**src/rtl/branch_sequencer_if.sv**
```systemverilog
// branch_sequencer_if
//   Bundles the sequencer's handshakes with instruction memory, the decoder,
//   the execute path and the branch unit.
//   master: the sequencer (drives requests, strobes, branch code, pc + 4)
//   slave : the surrounding datapath (drives acks, decode flags, NPC)
//
//   imem_req / imem_ack / ir_load     instruction fetch handshake
//   is_branch / br_type / is_halt     decode results for the current IR
//   exec_start / exec_done            execute handshake
//   branch_code / npc_in / pc_plus_4  branch unit exchange
interface branch_sequencer_if;
    logic        imem_req;
    logic        imem_ack;
    logic        ir_load;
    logic        is_branch;
    logic [1:0]  br_type;
    logic        is_halt;
    logic        exec_start;
    logic        exec_done;
    logic [2:0]  branch_code;
    logic [31:0] npc_in;
    logic [31:0] pc_plus_4;

    modport master (
        output imem_req, ir_load, exec_start, branch_code, pc_plus_4,
        input  imem_ack, is_branch, br_type, is_halt, exec_done, npc_in
    );

    modport slave (
        input  imem_req, ir_load, exec_start, branch_code, pc_plus_4,
        output imem_ack, is_branch, br_type, is_halt, exec_done, npc_in
    );
endinterface

```
**src/rtl/branch_sequencer.sv**
```systemverilog
// branch_sequencer
//   Multicycle instruction sequencer. Owns the architectural PC, walks each
//   instruction through fetch / decode / execute-or-branch / PC update,
//   drives the branch unit's 3-bit code and halts on misaligned NPC or
//   execute timeout (sticky fault, cleared only by reset).
//
//   Ports:
//     clk, rst_n   clock (rising edge), asynchronous active-low reset
//     bus          branch_sequencer_if.master handshake bundle
//     pc           architectural PC          pc_we    PC update strobe
//     resume       leave halt (no fault)     halted   in halt state
//     fault        sticky fault flag         retired  retired count (wraps)
//     branch_cnt   branches executed         taken_cnt branches taken
//
//   Optional feature macro: BRANCH_STATS_EN enables the saturating
//   branch_cnt / taken_cnt counters; without it both read as zero.
//
//   state    | meaning
//   ---------+-----------------------------------------------------------
//   S_FETCH  | request instruction, load IR on imem_ack
//   S_DECODE | one cycle: pick halt / branch / execute
//   S_EXEC   | start execute, wait for exec_done or timeout
//   S_BRANCH | one cycle: present branch code, latch NPC, check alignment
//   S_UPDATE | one cycle: commit NPC to PC, count retirement
//   S_HALT   | stopped; resume only if no fault
module branch_sequencer #(
    parameter logic [31:0] RESET_PC     = 32'h0000_0000,
    parameter int unsigned EXEC_TIMEOUT = 255
) (
    input  logic                      clk,
    input  logic                      rst_n,
    branch_sequencer_if.master        bus,
    output logic [31:0]               pc,
    output logic                      pc_we,
    input  logic                      resume,
    output logic                      halted,
    output logic                      fault,
    output logic [31:0]               retired,
    output logic [15:0]               branch_cnt,
    output logic [15:0]               taken_cnt
);

    typedef enum logic [2:0] {
        S_FETCH  = 3'd0,
        S_DECODE = 3'd1,
        S_EXEC   = 3'd2,
        S_BRANCH = 3'd3,
        S_UPDATE = 3'd4,
        S_HALT   = 3'd5
    } state_t;

    // Down-counter loaded on S_EXEC entry; reaching zero marks the last
    // allowed cycle of the execute wait.
    localparam logic [7:0] TMR_LOAD = 8'(EXEC_TIMEOUT - 1);

    state_t      state;
    state_t      state_nxt;
    logic [31:0] npc;
    logic [7:0]  exec_tmr;
    logic [31:0] pc_inc;
    logic        npc_misaligned;
    logic        branch_commit;

    assign pc_inc         = pc + 32'd4;
    assign bus.pc_plus_4  = pc_inc;
    assign npc_misaligned = (bus.npc_in[1:0] != 2'b00);
    assign branch_commit  = (state == S_BRANCH) && !npc_misaligned;

    always_comb begin
        state_nxt       = state;
        bus.imem_req    = 1'b0;
        bus.ir_load     = 1'b0;
        bus.exec_start  = 1'b0;
        bus.branch_code = 3'b000;
        pc_we           = 1'b0;
        halted          = 1'b0;
        case (state)
            S_FETCH: begin
                // Gated by rst_n so the fetch strobes drop the moment reset
                // asserts, without waiting for a clock.
                bus.imem_req = rst_n;
                if (bus.imem_ack) begin
                    bus.ir_load = rst_n;
                    state_nxt   = S_DECODE;
                end
            end
            S_DECODE: begin
                if (bus.is_halt)
                    state_nxt = S_HALT;
                else if (bus.is_branch)
                    state_nxt = S_BRANCH;
                else
                    state_nxt = S_EXEC;
            end
            S_EXEC: begin
                // The timer still holds its load value only on the first cycle.
                bus.exec_start = (exec_tmr == TMR_LOAD);
                if (bus.exec_done)
                    state_nxt = S_UPDATE;
                else if (exec_tmr == 8'd0)
                    state_nxt = S_HALT;
            end
            S_BRANCH: begin
                bus.branch_code = {1'b0, bus.br_type} + 3'd1;
                state_nxt       = npc_misaligned ? S_HALT : S_UPDATE;
            end
            S_UPDATE: begin
                pc_we     = 1'b1;
                state_nxt = S_FETCH;
            end
            S_HALT: begin
                halted = 1'b1;
                if (resume && !fault)
                    state_nxt = S_FETCH;
            end
            default: state_nxt = S_FETCH;
        endcase
    end

    always_ff @(posedge clk or negedge rst_n) begin
        if (!rst_n) begin
            state    <= S_FETCH;
            pc       <= RESET_PC;
            npc      <= 32'd0;
            retired  <= 32'd0;
            fault    <= 1'b0;
            exec_tmr <= 8'd0;
        end else begin
            state <= state_nxt;
            case (state)
                S_DECODE: exec_tmr <= TMR_LOAD;
                S_EXEC: begin
                    if (bus.exec_done)
                        npc <= pc_inc;
                    else if (exec_tmr == 8'd0)
                        fault <= 1'b1;
                    else
                        exec_tmr <= exec_tmr - 8'd1;
                end
                S_BRANCH: begin
                    if (npc_misaligned)
                        fault <= 1'b1;
                    else
                        npc <= bus.npc_in;
                end
                S_UPDATE: begin
                    pc      <= npc;
                    retired <= retired + 32'd1;
                end
                default: ;
            endcase
        end
    end

`ifdef BRANCH_STATS_EN
    logic [15:0] branch_cnt_q;
    logic [15:0] taken_cnt_q;

    // A branch whose target equals pc + 4 is counted as not taken.
    always_ff @(posedge clk or negedge rst_n) begin
        if (!rst_n) begin
            branch_cnt_q <= 16'd0;
            taken_cnt_q  <= 16'd0;
        end else if (branch_commit) begin
            if (branch_cnt_q != 16'hFFFF)
                branch_cnt_q <= branch_cnt_q + 16'd1;
            if ((bus.npc_in != pc_inc) && (taken_cnt_q != 16'hFFFF))
                taken_cnt_q <= taken_cnt_q + 16'd1;
        end
    end

    assign branch_cnt = branch_cnt_q;
    assign taken_cnt  = taken_cnt_q;
`else
    logic unused_stats;
    assign unused_stats = branch_commit;
    assign branch_cnt   = 16'd0;
    assign taken_cnt    = 16'd0;
`endif

endmodule

```
**src/flat_wrapper.sv**
```systemverilog
// flat-port wrapper written by rule: the top's interface ports become plain ports
module branch_sequencer_flat 
#(
    parameter logic [31:0] RESET_PC     = 32'h0000_0000,
    parameter int unsigned EXEC_TIMEOUT = 255
)
  (clk, rst_n, pc, pc_we, resume, halted, fault, retired, branch_cnt, taken_cnt, bus_imem_req, bus_ir_load, bus_exec_start, bus_branch_code, bus_pc_plus_4, bus_imem_ack, bus_is_branch, bus_br_type, bus_is_halt, bus_exec_done, bus_npc_in);
  branch_sequencer_if bus_i ();
  input  logic clk;
  input  logic rst_n;
  output logic [31:0] pc;
  output logic pc_we;
  input  logic resume;
  output logic halted;
  output logic fault;
  output logic [31:0] retired;
  output logic [15:0] branch_cnt;
  output logic [15:0] taken_cnt;
  output wire logic [$bits(bus_i.imem_req)-1:0] bus_imem_req;
  output wire logic [$bits(bus_i.ir_load)-1:0] bus_ir_load;
  output wire logic [$bits(bus_i.exec_start)-1:0] bus_exec_start;
  output wire logic [$bits(bus_i.branch_code)-1:0] bus_branch_code;
  output wire logic [$bits(bus_i.pc_plus_4)-1:0] bus_pc_plus_4;
  input wire logic [$bits(bus_i.imem_ack)-1:0] bus_imem_ack;
  input wire logic [$bits(bus_i.is_branch)-1:0] bus_is_branch;
  input wire logic [$bits(bus_i.br_type)-1:0] bus_br_type;
  input wire logic [$bits(bus_i.is_halt)-1:0] bus_is_halt;
  input wire logic [$bits(bus_i.exec_done)-1:0] bus_exec_done;
  input wire logic [$bits(bus_i.npc_in)-1:0] bus_npc_in;
  assign bus_imem_req = bus_i.imem_req;
  assign bus_ir_load = bus_i.ir_load;
  assign bus_exec_start = bus_i.exec_start;
  assign bus_branch_code = bus_i.branch_code;
  assign bus_pc_plus_4 = bus_i.pc_plus_4;
  assign bus_i.imem_ack = bus_imem_ack;
  assign bus_i.is_branch = bus_is_branch;
  assign bus_i.br_type = bus_br_type;
  assign bus_i.is_halt = bus_is_halt;
  assign bus_i.exec_done = bus_exec_done;
  assign bus_i.npc_in = bus_npc_in;
  branch_sequencer #(.RESET_PC(RESET_PC), .EXEC_TIMEOUT(EXEC_TIMEOUT)) u_core (.clk(clk), .rst_n(rst_n), .bus(bus_i), .pc(pc), .pc_we(pc_we), .resume(resume), .halted(halted), .fault(fault), .retired(retired), .branch_cnt(branch_cnt), .taken_cnt(taken_cnt));
endmodule
```
**config.mk**
```make
export PLATFORM = asap7
export DESIGN_NAME = branch_sequencer_flat
export DESIGN_NICKNAME = d
export VERILOG_FILES = /design/src/rtl/branch_sequencer_if.sv /design/src/rtl/branch_sequencer.sv /design/src/flat_wrapper.sv
export SDC_FILE = /design/constraint.sdc
export NUM_CORES = 1
export LEC_CHECK = 0
export BUFFER_PORTS_ARGS = -buffer_cell BUFx4_ASAP7_75t_R
export CORE_MARGIN = 1.5
export CORE_UTILIZATION = 35
export CORNER = BC
export CTS_BUF_LIST = BUFx2_ASAP7_75t_R BUFx4_ASAP7_75t_R BUFx8_ASAP7_75t_R
export DETAILED_ROUTE_END_ITERATION = 10
export HOLD_SLACK_MARGIN = 15.0
export PLACE_DENSITY_LB_ADDON = 0.15
export SYNTH_ARGS = -nofsm -noshare
export SYNTH_HDL_FRONTEND = slang
export SYNTH_SLANG_ARGS = --single-unit
```
**constraint.sdc**
```tcl
# times in ps, capacitances in fF
create_clock -name clk -period 300 [get_ports clk]
set_clock_uncertainty 5 [all_clocks]
set_input_delay 30 -clock clk [delete_from_list [all_inputs] [get_ports clk]]
set_output_delay 30 -clock clk [all_outputs]
set_load 3 [all_outputs]
```
**asap7_excerpts/config.mk**
```make
# From asap7/config.mk (excerpt)
# The design's config.mk overrides what is set with ?=.
export DONT_USE_CELLS          = *x1p*_ASAP7* *xp*_ASAP7*
export DONT_USE_CELLS          += SDF* ICG*
export MIN_ROUTING_LAYER       ?= M2
export MIN_CLK_ROUTING_LAYER   ?= M4
export MAX_ROUTING_LAYER       ?= M7
```
**asap7_excerpts/tech.lef**
```lef
# From asap7/lef/asap7_tech_1x_201209.lef (excerpt)
LAYER M2
  TYPE ROUTING ;
  DIRECTION HORIZONTAL ;
  WIDTH 0.018 ;
  PITCH 0.045 0.036 ;
END M2
LAYER M3
  TYPE ROUTING ;
  DIRECTION VERTICAL ;
  PITCH 0.036 ;
  WIDTH 0.018 ;
END M3
LAYER M4
  TYPE ROUTING ;
  DIRECTION HORIZONTAL ;
  PITCH 0.048 ;
  WIDTH 0.024 ;
END M4
LAYER M5
  TYPE ROUTING ;
  DIRECTION VERTICAL ;
  PITCH 0.048 ;
  WIDTH 0.024 ;
END M5
LAYER M6
  TYPE ROUTING ;
  DIRECTION HORIZONTAL ;
  PITCH 0.064 ;
  WIDTH 0.032 ;
END M6
LAYER M7
  TYPE ROUTING ;
  DIRECTION VERTICAL ;
  PITCH 0.064 ;
  WIDTH 0.032 ;
  TYPE ROUTING ;
  DIRECTION VERTICAL ;
END M7
# From asap7/lef/asap7sc7p5t_28_R_1x_220121a.lef (excerpt)
SITE asap7sc7p5t
  CLASS CORE ;
  SIZE 0.054 BY 0.270 ;
END asap7sc7p5t
```
**asap7_excerpts/setRC.tcl**
```tcl
# From asap7/setRC.tcl (excerpt)
# kohm/um and fF/um, for estimates until the routed wires are extracted.
set_layer_rc -layer M2 -resistance 4.62311E-02 -capacitance 1.84542E-01
set_layer_rc -layer M3 -resistance 3.63251E-02 -capacitance 1.53955E-01
set_layer_rc -layer M4 -resistance 2.03083E-02 -capacitance 1.89434E-01
set_layer_rc -layer M5 -resistance 1.93005E-02 -capacitance 1.71593E-01
set_layer_rc -layer M6 -resistance 1.18619E-02 -capacitance 1.76146E-01
set_layer_rc -layer M7 -resistance 1.25311E-02 -capacitance 1.47030E-01
set_wire_rc -signal -resistance 3.23151E-02 -capacitance 1.73323E-01
set_wire_rc -clock -resistance 5.13971E-02 -capacitance 1.44549E-01
```
**asap7_excerpts/cells.lib**
```liberty
/* Excerpt of the cell library that the flow read, with its values unchanged. Cells: for some kinds
   of gate, the type with the most instances after synthesis (run 1). Some cells of the worst setup
   path after layout (run 1) are included. Delay tables are given for some arcs of that path. Units
   and nominal conditions, the same in each file, are given once. Everything else is left out. */
/* asap7/lib/NLDM/asap7sc7p5t_INVBUF_RVT_FF_nldm_220122.lib.gz */
library (asap7sc7p5t_INVBUF_RVT_FF_nldm_211120) {
  delay_model : table_lookup;
  capacitive_load_unit (1,ff);
  leakage_power_unit : "1pW";
  time_unit : "1ps";
  voltage_unit : "1V";
  nom_temperature : 0;
  nom_voltage : 0.77;
  operating_conditions (PVT_0P77V_0C) {
    process : 1;
    temperature : 0;
    voltage : 0.77;
  }
  lu_table_template (delay_template_7x7_x1) {
    variable_1 : input_net_transition;
    variable_2 : total_output_net_capacitance;
  }
  cell (BUFx2_ASAP7_75t_R) {
    area : 0.0729;
    leakage_power () {
      value : 86.9786;
    }
    pin (Y) {
      direction : output;
      function : "A";
    }
    pin (A) {
      direction : input;
      capacitance : 0.577042;
      rise_capacitance : 0.577042;
      fall_capacitance : 0.576706;
    }
  }
  cell (BUFx6f_ASAP7_75t_R) {
    area : 0.1458;
    pin (Y) {
      direction : output;
      function : "A";
      timing () {
        related_pin : "A";
        timing_sense : positive_unate;
        timing_type : combinational;
        cell_fall (delay_template_7x7_x1) {
          index_1 ("5, 10, 20, 40, 80, 160, 320");
          index_2 ("2.88, 5.76, 11.52, 23.04, 46.08, 92.16, 184.32");
          values ( \
            "11.6621, 13.293, 16.0337, 20.8956, 30.1405, 48.369, 84.7359", \
            "13.3651, 14.9841, 17.745, 22.5971, 31.841, 50.0699, 86.4332", \
            "16.4406, 18.0847, 20.795, 25.6444, 34.9128, 53.1437, 89.5148", \
            "20.8547, 22.59, 25.426, 30.38, 39.6808, 57.9089, 94.2168", \
            "27.0463, 28.9333, 31.9833, 37.1106, 46.4456, 64.7215, 101.006", \
            "35.7222, 37.8226, 41.1084, 46.4533, 55.8543, 74.0139, 110.301", \
            "48.2373, 50.5824, 54.2681, 60.1279, 69.7688, 87.9994, 124.265" \
          );
        }
      }
    }
    pin (A) {
      direction : input;
      capacitance : 1.33316;
      rise_capacitance : 1.33316;
      fall_capacitance : 1.32962;
    }
  }
  cell (INVx1_ASAP7_75t_R) {
    area : 0.04374;
    leakage_power () {
      value : 32.6162;
    }
    pin (Y) {
      direction : output;
      function : "!A";
    }
    pin (A) {
      direction : input;
      capacitance : 0.683716;
      rise_capacitance : 0.683678;
      fall_capacitance : 0.683716;
    }
  }
}
/* asap7/lib/NLDM/asap7sc7p5t_SIMPLE_RVT_FF_nldm_211120.lib.gz */
library (asap7sc7p5t_SIMPLE_RVT_FF_nldm_250407) {
  lu_table_template (delay_template_7x7) {
    variable_1 : input_net_transition;
    variable_2 : total_output_net_capacitance;
  }
  cell (NAND2x1_ASAP7_75t_R) {
    area : 0.08748;
    cell_leakage_power : 73.0228;
    leakage_power () {
      value : 73.0228;
    }
    pin (Y) {
      direction : output;
      function : "(!A) + (!B)";
    }
    pin (A) {
      direction : input;
      capacitance : 1.07898;
      rise_capacitance : 1.07898;
      fall_capacitance : 1.04531;
    }
    pin (B) {
      direction : input;
      capacitance : 1.08055;
      rise_capacitance : 1.07894;
      fall_capacitance : 1.08055;
    }
  }
  cell (OR5x1_ASAP7_75t_R) {
    area : 0.11664;
    pin (Y) {
      direction : output;
      function : "(A) + (B) + (C) + (D) + (E)";
      timing () {
        related_pin : "D";
        timing_sense : positive_unate;
        timing_type : combinational;
        cell_fall (delay_template_7x7) {
          index_1 ("5, 10, 20, 40, 80, 160, 320");
          index_2 ("0.72, 1.44, 2.88, 5.76, 11.52, 23.04, 46.08");
          values ( \
            "31.0154, 34.1902, 39.3472, 47.8413, 62.5728, 89.858, 143.277", \
            "31.9488, 35.1254, 40.2692, 48.7728, 63.4906, 90.7866, 144.206", \
            "33.6021, 36.7786, 41.9195, 50.4247, 65.15, 92.4509, 145.871", \
            "36.3921, 39.5975, 44.7668, 53.2798, 68.0244, 95.3381, 148.739", \
            "40.2084, 43.5131, 48.8743, 57.6098, 72.5667, 99.9795, 153.383", \
            "46.3699, 49.8347, 55.3851, 64.3203, 79.5006, 107.21, 160.851", \
            "57.3596, 61.1592, 67.1435, 76.5934, 92.1576, 120.086, 173.673" \
          );
        }
      }
    }
    pin (A) {
      direction : input;
      capacitance : 0.56734;
      rise_capacitance : 0.56734;
      fall_capacitance : 0.565436;
    }
    pin (B) {
      direction : input;
      capacitance : 0.522478;
      rise_capacitance : 0.511084;
      fall_capacitance : 0.522478;
    }
    pin (C) {
      direction : input;
      capacitance : 0.520474;
      rise_capacitance : 0.508527;
      fall_capacitance : 0.520474;
    }
    pin (D) {
      direction : input;
      capacitance : 0.52088;
      rise_capacitance : 0.508005;
      fall_capacitance : 0.52088;
    }
    pin (E) {
      direction : input;
      capacitance : 0.561649;
      rise_capacitance : 0.547954;
      fall_capacitance : 0.561649;
    }
  }
}
/* asap7/lib/NLDM/asap7sc7p5t_SEQ_RVT_FF_nldm_220123.lib */
library (asap7sc7p5t_SEQ_RVT_FF_nldm_220123) {
  cell (DFFASRHQNx1_ASAP7_75t_R) {
    area : 0.37908;
    leakage_power () {
      value : 190.671;
    }
    pin (QN) {
      direction : output;
      function : "IQN";
    }
    pin (CLK) {
      direction : input;
      capacitance : 0.503152;
      rise_capacitance : 0.503152;
      fall_capacitance : 0.502958;
    }
    pin (D) {
      direction : input;
      capacitance : 0.623429;
      rise_capacitance : 0.623429;
      fall_capacitance : 0.620511;
    }
    pin (RESETN) {
      direction : input;
      capacitance : 0.802909;
      rise_capacitance : 0.802909;
      fall_capacitance : 0.800303;
    }
    pin (SETN) {
      direction : input;
      capacitance : 1.16446;
      rise_capacitance : 1.16211;
      fall_capacitance : 1.16446;
    }
    ff (IQN,IQNN) {
      clear : "!SETN";
      clocked_on : "CLK";
      next_state : "!D";
      preset : "!RESETN";
    }
  }
}
```
# The excerpt's cells in the synthesized netlist (run 1)
# synth_cell_usage
cell_type	n	area_um2
DFFASRHQNx1	108	40.941
INVx1	89	3.893
BUFx2	58	4.228
NAND2x1	56	4.899
OR5x1	11	1.283
BUFx6f	2	0.292
other types (29)	318	34.832
all cells	642	90.367

# Worst setup path after layout (run 1), arc by arc
# Loads are pin plus wire capacitance. Wire resistance can move a delay away from a plain table lookup.
# layout_launch
kind	register to output
launch_clk_at_ps	49.3
# layout_path_arcs
cell_type	arc	edges	wire_delay_in_ps	in_slew_ps	load_fF	cell_delay_ps	out_arrival_ps
DFFASRHQNx1	CLK -> QN	rise -> fall	0.0	23.0	1.45	45.4	94.7
OR5x1	D -> Y	fall -> fall	0.1	19.1	1.96	38.4	133.2
OR4x2	C -> Y	fall -> fall	0.3	18.5	6.68	42.7	176.2
BUFx6f	A -> Y	fall -> fall	1.8	27.9	3.73	18.5	196.5
OR3x1	A -> Y	fall -> fall	0.5	7.7	2.30	23.6	220.6
OAI21x1	A2 -> Y	fall -> rise	0.4	17.1	1.32	11.8	232.8
AND2x2	A -> Y	rise -> rise	0.1	18.5	1.75	17.6	250.4
BUFx6f	A -> Y	rise -> rise	0.2	9.6	3.43	12.8	263.5
# layout_path_end
t_arrival_ps	263.9
required_ps	265.0
path_slack_ps	1.1

==> summary.txt, run 1 <==
Die
  • Chip Width: 19.1 um
  • Initial Utilization: 35.4%
  • Core Footprint: 255 um2
  • Die Height: 19.1 um
  • FP Rows: 59
  • Ports: 178
  • DIE AREA: 364 um2

Final layout
  • Ant. Diodes: 0
  • Post-Layout Cell Count: 1078
  • Final net count: 996
  • Most common cell after layout, fill and taps aside: BUFx4
  • Share of cells above drive strength 1: 41.6%
  • Most frequent cells in the layout: BUFx4, DFFASRHQNx1, TIEHIx1
  • Final Util: 46.8%
  • Area delta synth->final: 32.3%

Worst hold path
  • Hold_sp: bus_npc_in[17]
  • Cells on Worst Hold Path: 5
  • Worst Hold Class: input port to flop
  • Hold Path Sink: u_core.npc[17]

Clock network
  • Htree depth: 3
  • Clock root buffer: BUFx4
  • Clk Latency, worst-skew pair: 51 ps
  • CTS Sinks: 108
  • Reg clk slew, reported paths: 24 ps
  • CTS tree: done
  • Clk buf depth: 2
  • Num CTS Buffers: 9

Placed design
  • Port Buffer Count: 145
  • Placer Congestion: 0.537
  • Placed cells: 1004
  • Post-DP HPWL: 1620 um

Synthesis
  • Synthesized netlist cell count: 642
  • Synth Area per Inst: 0.141 um2
  • Synth Warn #: 1
  • Synth unique cells: 35
  • Ys flop type: DFFASRHQNx1
  • Async SR Flop Fraction: 100%
  • Cell Area, Synth: 90.4 um2
  • Sequential area share after synthesis: 45.3%
  • #FFs+latches synth: 108

Detailed routing
  • Post-DRT Antenna Nets: 0
  • Post-DR wirelength/cell: 2.04 um
  • Routed via count: 6867
  • DRC Markers: 0
  • Vias/cell: 6.37
  • TritonRoute pass-1 iters: 3
  • Total wire length: 2200 um
  • Iteration-0 DRC Markers: 178

Pwr
  • Combinational power share: 57.8%
  • Net Sw Power: 1140 uW
  • Leak pwr: 0.0685 uW
  • Internal power: 1730 uW
  • Clock power frac: 10.6%
  • Power density cells: 24000 nW/um2
  • Total Power: 2870 uW
  • Seq pwr share: 31.6%
  • Peak VDD IR: 8810 uV
  • Sw Ratio: 39.8%

STA
  • Final hold vios: 0
  • Max Fclk: 3350 MHz
  • Relative slew slack: 59.0%
  • Final Max Slew Viols: 0
  • Setup-failing EPs final: 0
  • Ratio of final minimum period to clock period: 99.6%
  • Post-layout min period: 299 ps
  • Hold slack: 16.7 ps
  • RSZ-0062 raised after global routing: yes
  • Sum Neg Setup Slack: 0 ps
  • Worst-Margin Slew: 131 ps

Worst setup path
  • CP max FO: 4
  • RR Endpoint: u_core.retired[19]
  • Nature of the critical path endpoint: output port
  • Worst r2r path cells: 6
  • WP data arrival: 264 ps
  • CP required: 265 ps
  • CP Class: flop to output port
  • R2r setup slk: 44 ps
  • Critical R2R Launch: u_core.retired[7]
  • Critical path launch point type: flop

Job
  • MaxCap Viol Count: 0

Outcome
  • Status: complete, no violations

Global route
  • Largest net degree at the start of global routing: 109
  • Number of global-route vias before repair: 6409
  • Grt ovf: 0
  • Total track usage: 7.25%
  • First-pass GRT wire length: 3420 um
[power by group through the flow]
stage          Combinational (uW)  Sequential (uW)  Clock, uW
2_1_floorplan                1120              924          0
3_5_place_dp                 1610              932          0
5_1_grt                      1740              924        327
3_3_place_gp                 1610              931          0
4_1_cts                      1650              910        312
6_report                     1660              909        304
[metal layers]
layer	up-vias	wire length [um]	track usage (%)
M7	-	0	0
M6	0	0	0
M5	0	79	1.93
M4	94	193	2.38
M3	371	1000	13.5
M2	3824	922	17.8
M1	2578	-	-
[timing repair]
action,4_1_cts,5_1_grt
endpoints found under the hold margin,47,3
setup buffers,15,1
endpoints found under the setup margin,14,14
pin swaps,16,13
resized for setup,14,21
hold buffers,39,3
[worst max-delay path, cell delays in order (launching register included)]
cell and delay, ps:
DFFASRHQNx1 45, OR5x1 38, OR4x2 43, BUFx6f 19, OR3x1 24, OAI21x1 12
AND2x2 18, BUFx6f 13
[flip-flops by register name (all words and copies together), names as in the netlist]
| name | count |
|---|---|
| u_core.fault | 1 |
| u_core.npc | 32 |
| u_core.state | 3 |
| u_core.pc | 32 |
| u_core.retired | 32 |
| u_core.exec_tmr | 8 |
[logic make-up (layout without fill, tap and decap cells)]
group                  Yosys count  count (layout)  share of synthesized area, %
AO/OA/AOI/OAI                  127             127                          15.3
other                            2             140                        0.0968
buffers and inverters          151             331                          9.47
XOR/XNOR                        49              49                          8.71
flip-flops                     108             108                          45.3
AND/OR/NAND/NOR                205             205                          21.1
[cells in the mapped netlist (all sizes together) (8+ instances only)]
master     count  area share, %
INV           90            4.4
AND2          17            1.6
OA21          52            5.9
OR3           49            4.7
DFFASRHQN    108             45
OAI21         10            1.3
NOR2          16            1.5
AOI21         11            1.4
AND3          14            1.4
OA211         20            2.6
AO21          24            2.3
OR2            8           0.77
XNOR2         47            8.4
OR4           24            2.7
BUF           61            5.1
OR5           11            1.4
NAND2         56            5.4
[per-stage QoR]
step,instance area (um2),setup WS (ps)
2_1_floorplan,96.4,26.6
3_3_place_gp,112,23.7
3_5_place_dp,112,20.9
4_1_cts,119,-2.77
5_1_grt,120,-8.54
6_report,120,1.07
[final cells by class]
cell class / instances / area (um2)
tie cells: 140 / 6.12
inverters: 90 / 3.97
fillers: 1397 / 136
clock buffers: 12 / 1.34
clock inverters: 4 / 0.379
multi-input cells: 381 / 41.2
flip-flops and latches: 108 / 40.9
repair buffers: 225 / 22.2
well taps: 118 / 3.44
[how the worst max path moves through the flow]
stage,startpoint,to,slack (ps)
2_1_floorplan,u_core.pc[2],bus_pc_plus_4[31],27
3_3_place_gp,u_core.pc[4],bus_pc_plus_4[31],24
3_5_place_dp,u_core.pc[4],bus_pc_plus_4[31],21
4_1_cts,u_core.pc[2],bus_pc_plus_4[26],-3
5_1_grt,u_core.pc[5],bus_pc_plus_4[24],-9
6_report,u_core.pc[5],bus_pc_plus_4[24],1
Power figures use the tool's default switching activity.
==> run 2, diff against run 1 <==
--- a/config.mk
+++ b/config.mk
@@ -7,7 +7,7 @@
 export LEC_CHECK = 0
 export BUFFER_PORTS_ARGS = -buffer_cell BUFx4_ASAP7_75t_R
 export CORE_MARGIN = 1.5
-export CORE_UTILIZATION = 35
+export CORE_UTILIZATION = 43
 export CORNER = BC
 export CTS_BUF_LIST = BUFx2_ASAP7_75t_R BUFx4_ASAP7_75t_R BUFx8_ASAP7_75t_R
 export DETAILED_ROUTE_END_ITERATION = 10
==> constraint.sdc (replaced) <==
# times in ps, capacitances in fF
create_clock -name clk -period 300 [get_ports clk]
set_clock_uncertainty 5 [all_clocks]
set_input_delay 60 -clock clk [delete_from_list [all_inputs] [get_ports clk]]
set_output_delay 60 -clock clk [all_outputs]
set_load 3 [all_outputs]
==> summary.txt, run 2 (synthesis results as in run 1) <==
Outcome
  • Status: finished, violations left
  • Failing checks: negative setup slack

STA
  • Ratio of final minimum period to clock period: 108%
  • Post-layout min period: 323 ps
  • Final hold vios: 0
  • RSZ-0062 raised after global routing: yes
  • Final Worst Setup Slack: -23.2 ps
  • Worst-Margin Slew: 135 ps
  • Relative slew slack: 57.7%
  • Final Max Slew Viols: 0
  • Hold slack: 24.6 ps
  • Setup-failing EPs final: 24
  • Max Fclk: 3090 MHz

Detailed routing
  • TritonRoute pass-1 iters: 5
  • Total wire length: 2170 um
  • Routed via count: 6783
  • Post-DRT Antenna Nets: 0
  • Vias/cell: 6.59
  • Post-DR wirelength/cell: 2.11 um
  • Iteration-0 DRC Markers: 152
  • DRC Markers: 0

Pwr
  • Peak VDD IR: 5830 uV
  • Power density cells: 24800 nW/um2
  • Leak pwr: 0.0674 uW

Clock network
  • Clock root buffer: BUFx4
  • Reg clk slew, reported paths: 23 ps
  • Htree depth: 3
  • Clk Latency, worst-skew pair: 50 ps
  • CTS Sinks: 108
  • CTS tree: done
  • Clk buf depth: 2
  • Num CTS Buffers: 9

Global route
  • Grt ovf: 0
  • Largest net degree at the start of global routing: 104
  • Total track usage: 8.54%
  • First-pass GRT wire length: 3370 um
  • Number of global-route vias before repair: 6449

Worst setup path
  • Crit path top cell by count: BUFx3
  • Slowest library cell on the worst path: DFFASRHQNx1
  • CP Class: flop to output port
  • CP max FO: 9
  • WP data arrival: 258 ps
  • Max incr delay on CP: 46 ps
  • Critical path launch point type: flop
  • Nature of the critical path endpoint: output port
  • Cell breakdown of the critical path: OR5x1 > BUFx3 > BUFx3 > OR3x1 > OR2x2 > XNOR2x2 > BUFx4
  • CP required: 235 ps

Die
  • Ports: 178
  • Core Footprint: 207 um2
  • Die Height: 17.5 um
  • Chip Width: 17.5 um
  • FP Rows: 53
  • DIE AREA: 306 um2
  • Initial Utilization: 43.6%

Final layout
  • Share of cells above drive strength 1: 39.3%
  • Post-Layout Cell Count: 1030
  • Most common cell after layout, fill and taps aside: BUFx4
  • Register area: 40.9 um2
  • Final Util: 56.6%
  • Final Instance Area: 117 um2
  • Area delta synth->final: 29.6%
  • Ant. Diodes: 0
  • Final net count: 961
  • Most frequent cells in the layout: BUFx4, DFFASRHQNx1, TIEHIx1
  • Footprint of the multi-input gates: 41.4 um2
  • Filler cells: 1142
  • Top flop regs: u_core.npc (32), u_core.pc (32), u_core.retired (32)

Placed design
  • Placed cells: 997
  • Pre-CTS WS: 13.8 ps
  • Placed inst area: 113 um2
  • Port Buffer Count: 145
  • Placer Congestion: 0.583
  • Post-DP HPWL: 1650 um

Job
  • MaxCap Viol Count: 0

Worst hold path
  • Worst Hold Class: input port to flop
run 2: cell types whose count changed in the layout (fill, tap and decap cells not counted), sizes merged:
cell,delta
OR4,+1
INV,-1
BUF,-36
run 2: final timing paths:
| check | from | end | slack [ps] | depth (start not counted) |
|---|---|---|---|---|
| worst max-delay path | u_core.pc[2] | bus_pc_plus_4[13] | -23 | 7 |
| worst min-delay path | bus_npc_in[17] | u_core.npc[17] | 25 | 3 |
| worst max register to register | u_core.retired[6] | u_core.retired[28] | 37 | 5 |
| worst min register to register | u_core.npc[17] | u_core.npc[17] | 36 | 1 |
| max in group asynchronous | rst_n | u_core.exec_tmr[7] | 201 | 3 |
| min in group asynchronous | rst_n | u_core.npc[21] | 29 | 3 |
run 2: critical path: cells and delay by family, from the launching register on:
kind          cells  cell delay (ps)
flops             1               46
buf+inv           3               57
xor+xnor          1               21
simple gates      3               81
run 2: stage by stage:
step                power (uW)  TNS [ps]
detailed placement        2570         0
CTS                       2900      -420
global placement          2560         0
global route              3000      -591
floorplan                 2040         0
finish                    2900      -389
run 2: cell type report:
| cell class | count | share of cell area (%) |
|---|---|---|
| inverters | 90 | 3.39 |
| multi-input cells | 382 | 35.3 |
| well taps | 106 | 2.64 |
| clock inverters | 3 | 0.237 |
| clock buffers | 12 | 1.06 |
| flip-flops and latches | 108 | 35.0 |
| repair buffers | 189 | 17.2 |
| tie cells | 140 | 5.23 |
run 2: repair_timing:
| item | CTS | global route |
|---|---|---|
| hold buffers | 3 | 0 |
| cloned | 1 | 0 |
| setup buffers | 11 | 3 |
| gates resized for setup | 34 | 7 |
| setup endpoints to repair | 16 | 24 |
| endpoints found under the hold margin | 6 | 0 |
| pin swaps | 26 | 9 |
run 2: routing by layer:
layer / up-vias / GRT usage (%) / routed length (um)
M1: 2508 / - / -
M2: 3719 / 18.3 / 773
M6: 0 / 0 / 0
M5: 0 / 2.22 / 76
M4: 106 / 3.27 / 227
M7: - / 0 / 0
M3: 450 / 17.8 / 1100
run 2: power breakdown:
group          internal, uW  switching [uW]
Clock                   103             176
Sequential              745             167
Combinational           898             811
Total                  1750            1150
==> run 3, diff against run 2 <==
--- a/config.mk
+++ b/config.mk
@@ -13,6 +13,7 @@
 export DETAILED_ROUTE_END_ITERATION = 10
 export HOLD_SLACK_MARGIN = 15.0
 export PLACE_DENSITY_LB_ADDON = 0.15
+export REMOVE_ABC_BUFFERS = 1
 export SYNTH_ARGS = -nofsm -noshare
 export SYNTH_HDL_FRONTEND = slang
 export SYNTH_SLANG_ARGS = --single-unit
==> constraint.sdc (replaced) <==
# times in ps, capacitances in fF
create_clock -name clk -period 300 [get_ports clk]
set_clock_uncertainty 5 [all_clocks]
set_input_delay 60 -clock clk [delete_from_list [all_inputs] [get_ports clk]]
set_output_delay 60 -clock clk [all_outputs]
set_load 1 [all_outputs]
==> summary.txt, run 3 (synthesis results as in run 1) <==
Global route
  • First-pass GRT wire length: 3340 um
  • Largest net degree at the start of global routing: 108
  • Number of global-route vias before repair: 6350
  • Grt ovf: 0
  • Total track usage: 8.45%

Detailed routing
  • Iteration-0 DRC Markers: 127
  • Routed via count: 6799
  • DR WL M3: 1040 um
  • M4 wire len: 227 um
  • Post-DRT Antenna Nets: 0
  • DRC Markers: 0
  • Post-DR wirelength/cell: 2.10 um
  • TritonRoute pass-1 iters: 4
  • Vias/cell: 6.60
  • Wl on M2: 823 um
  • Total wire length: 2160 um

Pwr
  • Sw Ratio: 36.7%
  • Internal power: 1750 uW
  • Clock power frac: 10.9%
  • Combinational power share: 56.1%
  • Leak pwr: 0.0669 uW
  • Seq pwr share: 33.0%
  • Net Sw Power: 1020 uW
  • Peak VDD IR: 6210 uV
  • Power density cells: 23700 nW/um2

Worst hold path
  • Cells on Worst Hold Path: 3
  • Worst Hold Class: input port to flop

Die
  • Ports: 178
  • Initial Utilization: 43.6%
  • DIE AREA: 306 um2
  • Die Height: 17.5 um
  • Core Footprint: 207 um2
  • FP Rows: 53
  • Chip Width: 17.5 um

Clock network
  • Num CTS Buffers: 9
  • Reg clk slew, reported paths: 24 ps
  • CTS tree: done
  • Htree depth: 3
  • Clk Latency, worst-skew pair: 51 ps
  • Clock root buffer: BUFx4
  • CTS Sinks: 108
  • Clk buf depth: 2

Worst setup path
  • WP data arrival: 264 ps
  • Nature of the critical path endpoint: output port
  • Critical path launch point type: flop
  • CP Class: flop to output port
  • CP required: 235 ps
  • CP max FO: 3
  • Worst r2r path cells: 5

STA
  • RSZ-0062 raised after global routing: yes
  • Sum Neg Setup Slack: -308 ps
  • Max Fclk: 3040 MHz
  • Relative slew slack: 53.3%
  • Final hold vios: 0
  • Post-layout min period: 329 ps
  • Final Worst Setup Slack: -28.8 ps
  • Final Max Slew Viols: 0
  • Worst-Margin Slew: 149 ps
  • Setup-failing EPs final: 14
  • Ratio of final minimum period to clock period: 110%

Placed design
  • Placed inst area: 112 um2
  • Placer Congestion: 0.604
  • Post-DP HPWL: 1610 um
  • Port Buffer Count: 145

Final layout
  • Area delta synth->final: 29.2%
  • Final Instance Area: 117 um2
  • Top flop regs: u_core.npc (32), u_core.pc (32), u_core.retired (32)
  • Ant. Diodes: 0
  • Share of cells above drive strength 1: 39.2%
  • Final net count: 961
  • Most common cell after layout, fill and taps aside: BUFx4
  • Most frequent cells in the layout: BUFx4, DFFASRHQNx1, TIEHIx1

Outcome
  • Failing checks: negative setup slack
  • Status: finished, violations left

Job
  • MaxCap Viol Count: 0
## run 3: cell count changes in the layout (fill, tap and decap cells not counted), sizes merged
| cell | previous run | this run |
|---|---|---|
| OR4 | 25 | 24 |
| CKINVDC | 0 | 1 |
## run 3: worst max-delay path: stages (launching register included)
cell	delay, ps
DFFASRHQNx1	46
OR5x1	38
OR4x2	38
BUFx3	18
NOR3x1	9
AND2x2	19
XNOR2x2	24
BUFx4	18
## run 3: repair_timing
item                                    CTS  global route
endpoints found under the setup margin   16            24
endpoints found under the hold margin     2             0
gates resized for setup                  30            10
pin swaps                                20            18
hold buffers                              3             0
setup buffers                            11             8
## run 3: metal layers
metal / share of wire [%] / track usage, % / vias up
M5: 3.2 / 1.87 / 2
M6: 0 / 0 / 0
M1: - / - / 2506
M7: 0 / 0 / -
M4: 10 / 3.40 / 105
M3: 48 / 16.8 / 446
M2: 38 / 19.3 / 3740
## run 3: path summary, 6_finish.rpt
| check | startpoint | to | slack [ps] |
|---|---|---|---|
| setup / recovery | u_core.pc[5] | bus_pc_plus_4[31] | -29 |
| hold / removal | bus_npc_in[17] | u_core.npc[17] | 23 |
| setup reg to reg | u_core.state[1] | u_core.retired[31] | 38 |
| hold reg to reg | u_core.npc[17] | u_core.npc[17] | 36 |
| max in group asynchronous | rst_n | u_core.npc[22] | 198 |
| min in group asynchronous | rst_n | u_core.npc[30] | 25 |
## run 3: cell type report
type,count,area (um2)
clock buffers,11,1.27
clock inverters,4,0.612
fillers,1094,90.3
inverters,90,3.97
multi-input cells,381,41.1
flip-flops and latches,108,40.9
well taps,106,3.09
tie cells,140,6.12
repair buffers,190,19.7
## run 3: metrics by stage
stage / setup WS [ps] / total power [uW] / instances / util [%] / hold WS, ps
after floorplan: -91.2 / 1860 / 719 / - / 33.9
after detailed placement: 18.3 / 2400 / 994 / 54.1 / 35.4
after global placement: 19.1 / 2390 / 994 / 54.1 / 34.9
after CTS: -29.3 / 2750 / 1023 / 56.0 / 21.7
final: -28.8 / 2770 / 1030 / 56.4 / 22.7
after global routing: -36.3 / 2870 / 1030 / 56.4 / 20.6
## run 3: power groups by stage
stage	Sequential [uW]	Combinational, uW	Clock, uW
4_1_cts	913	1530	308
3_3_place_gp	923	1470	0
6_report	913	1550	302
3_5_place_dp	929	1470	0
5_1_grt	925	1620	323
2_1_floorplan	949	911	0
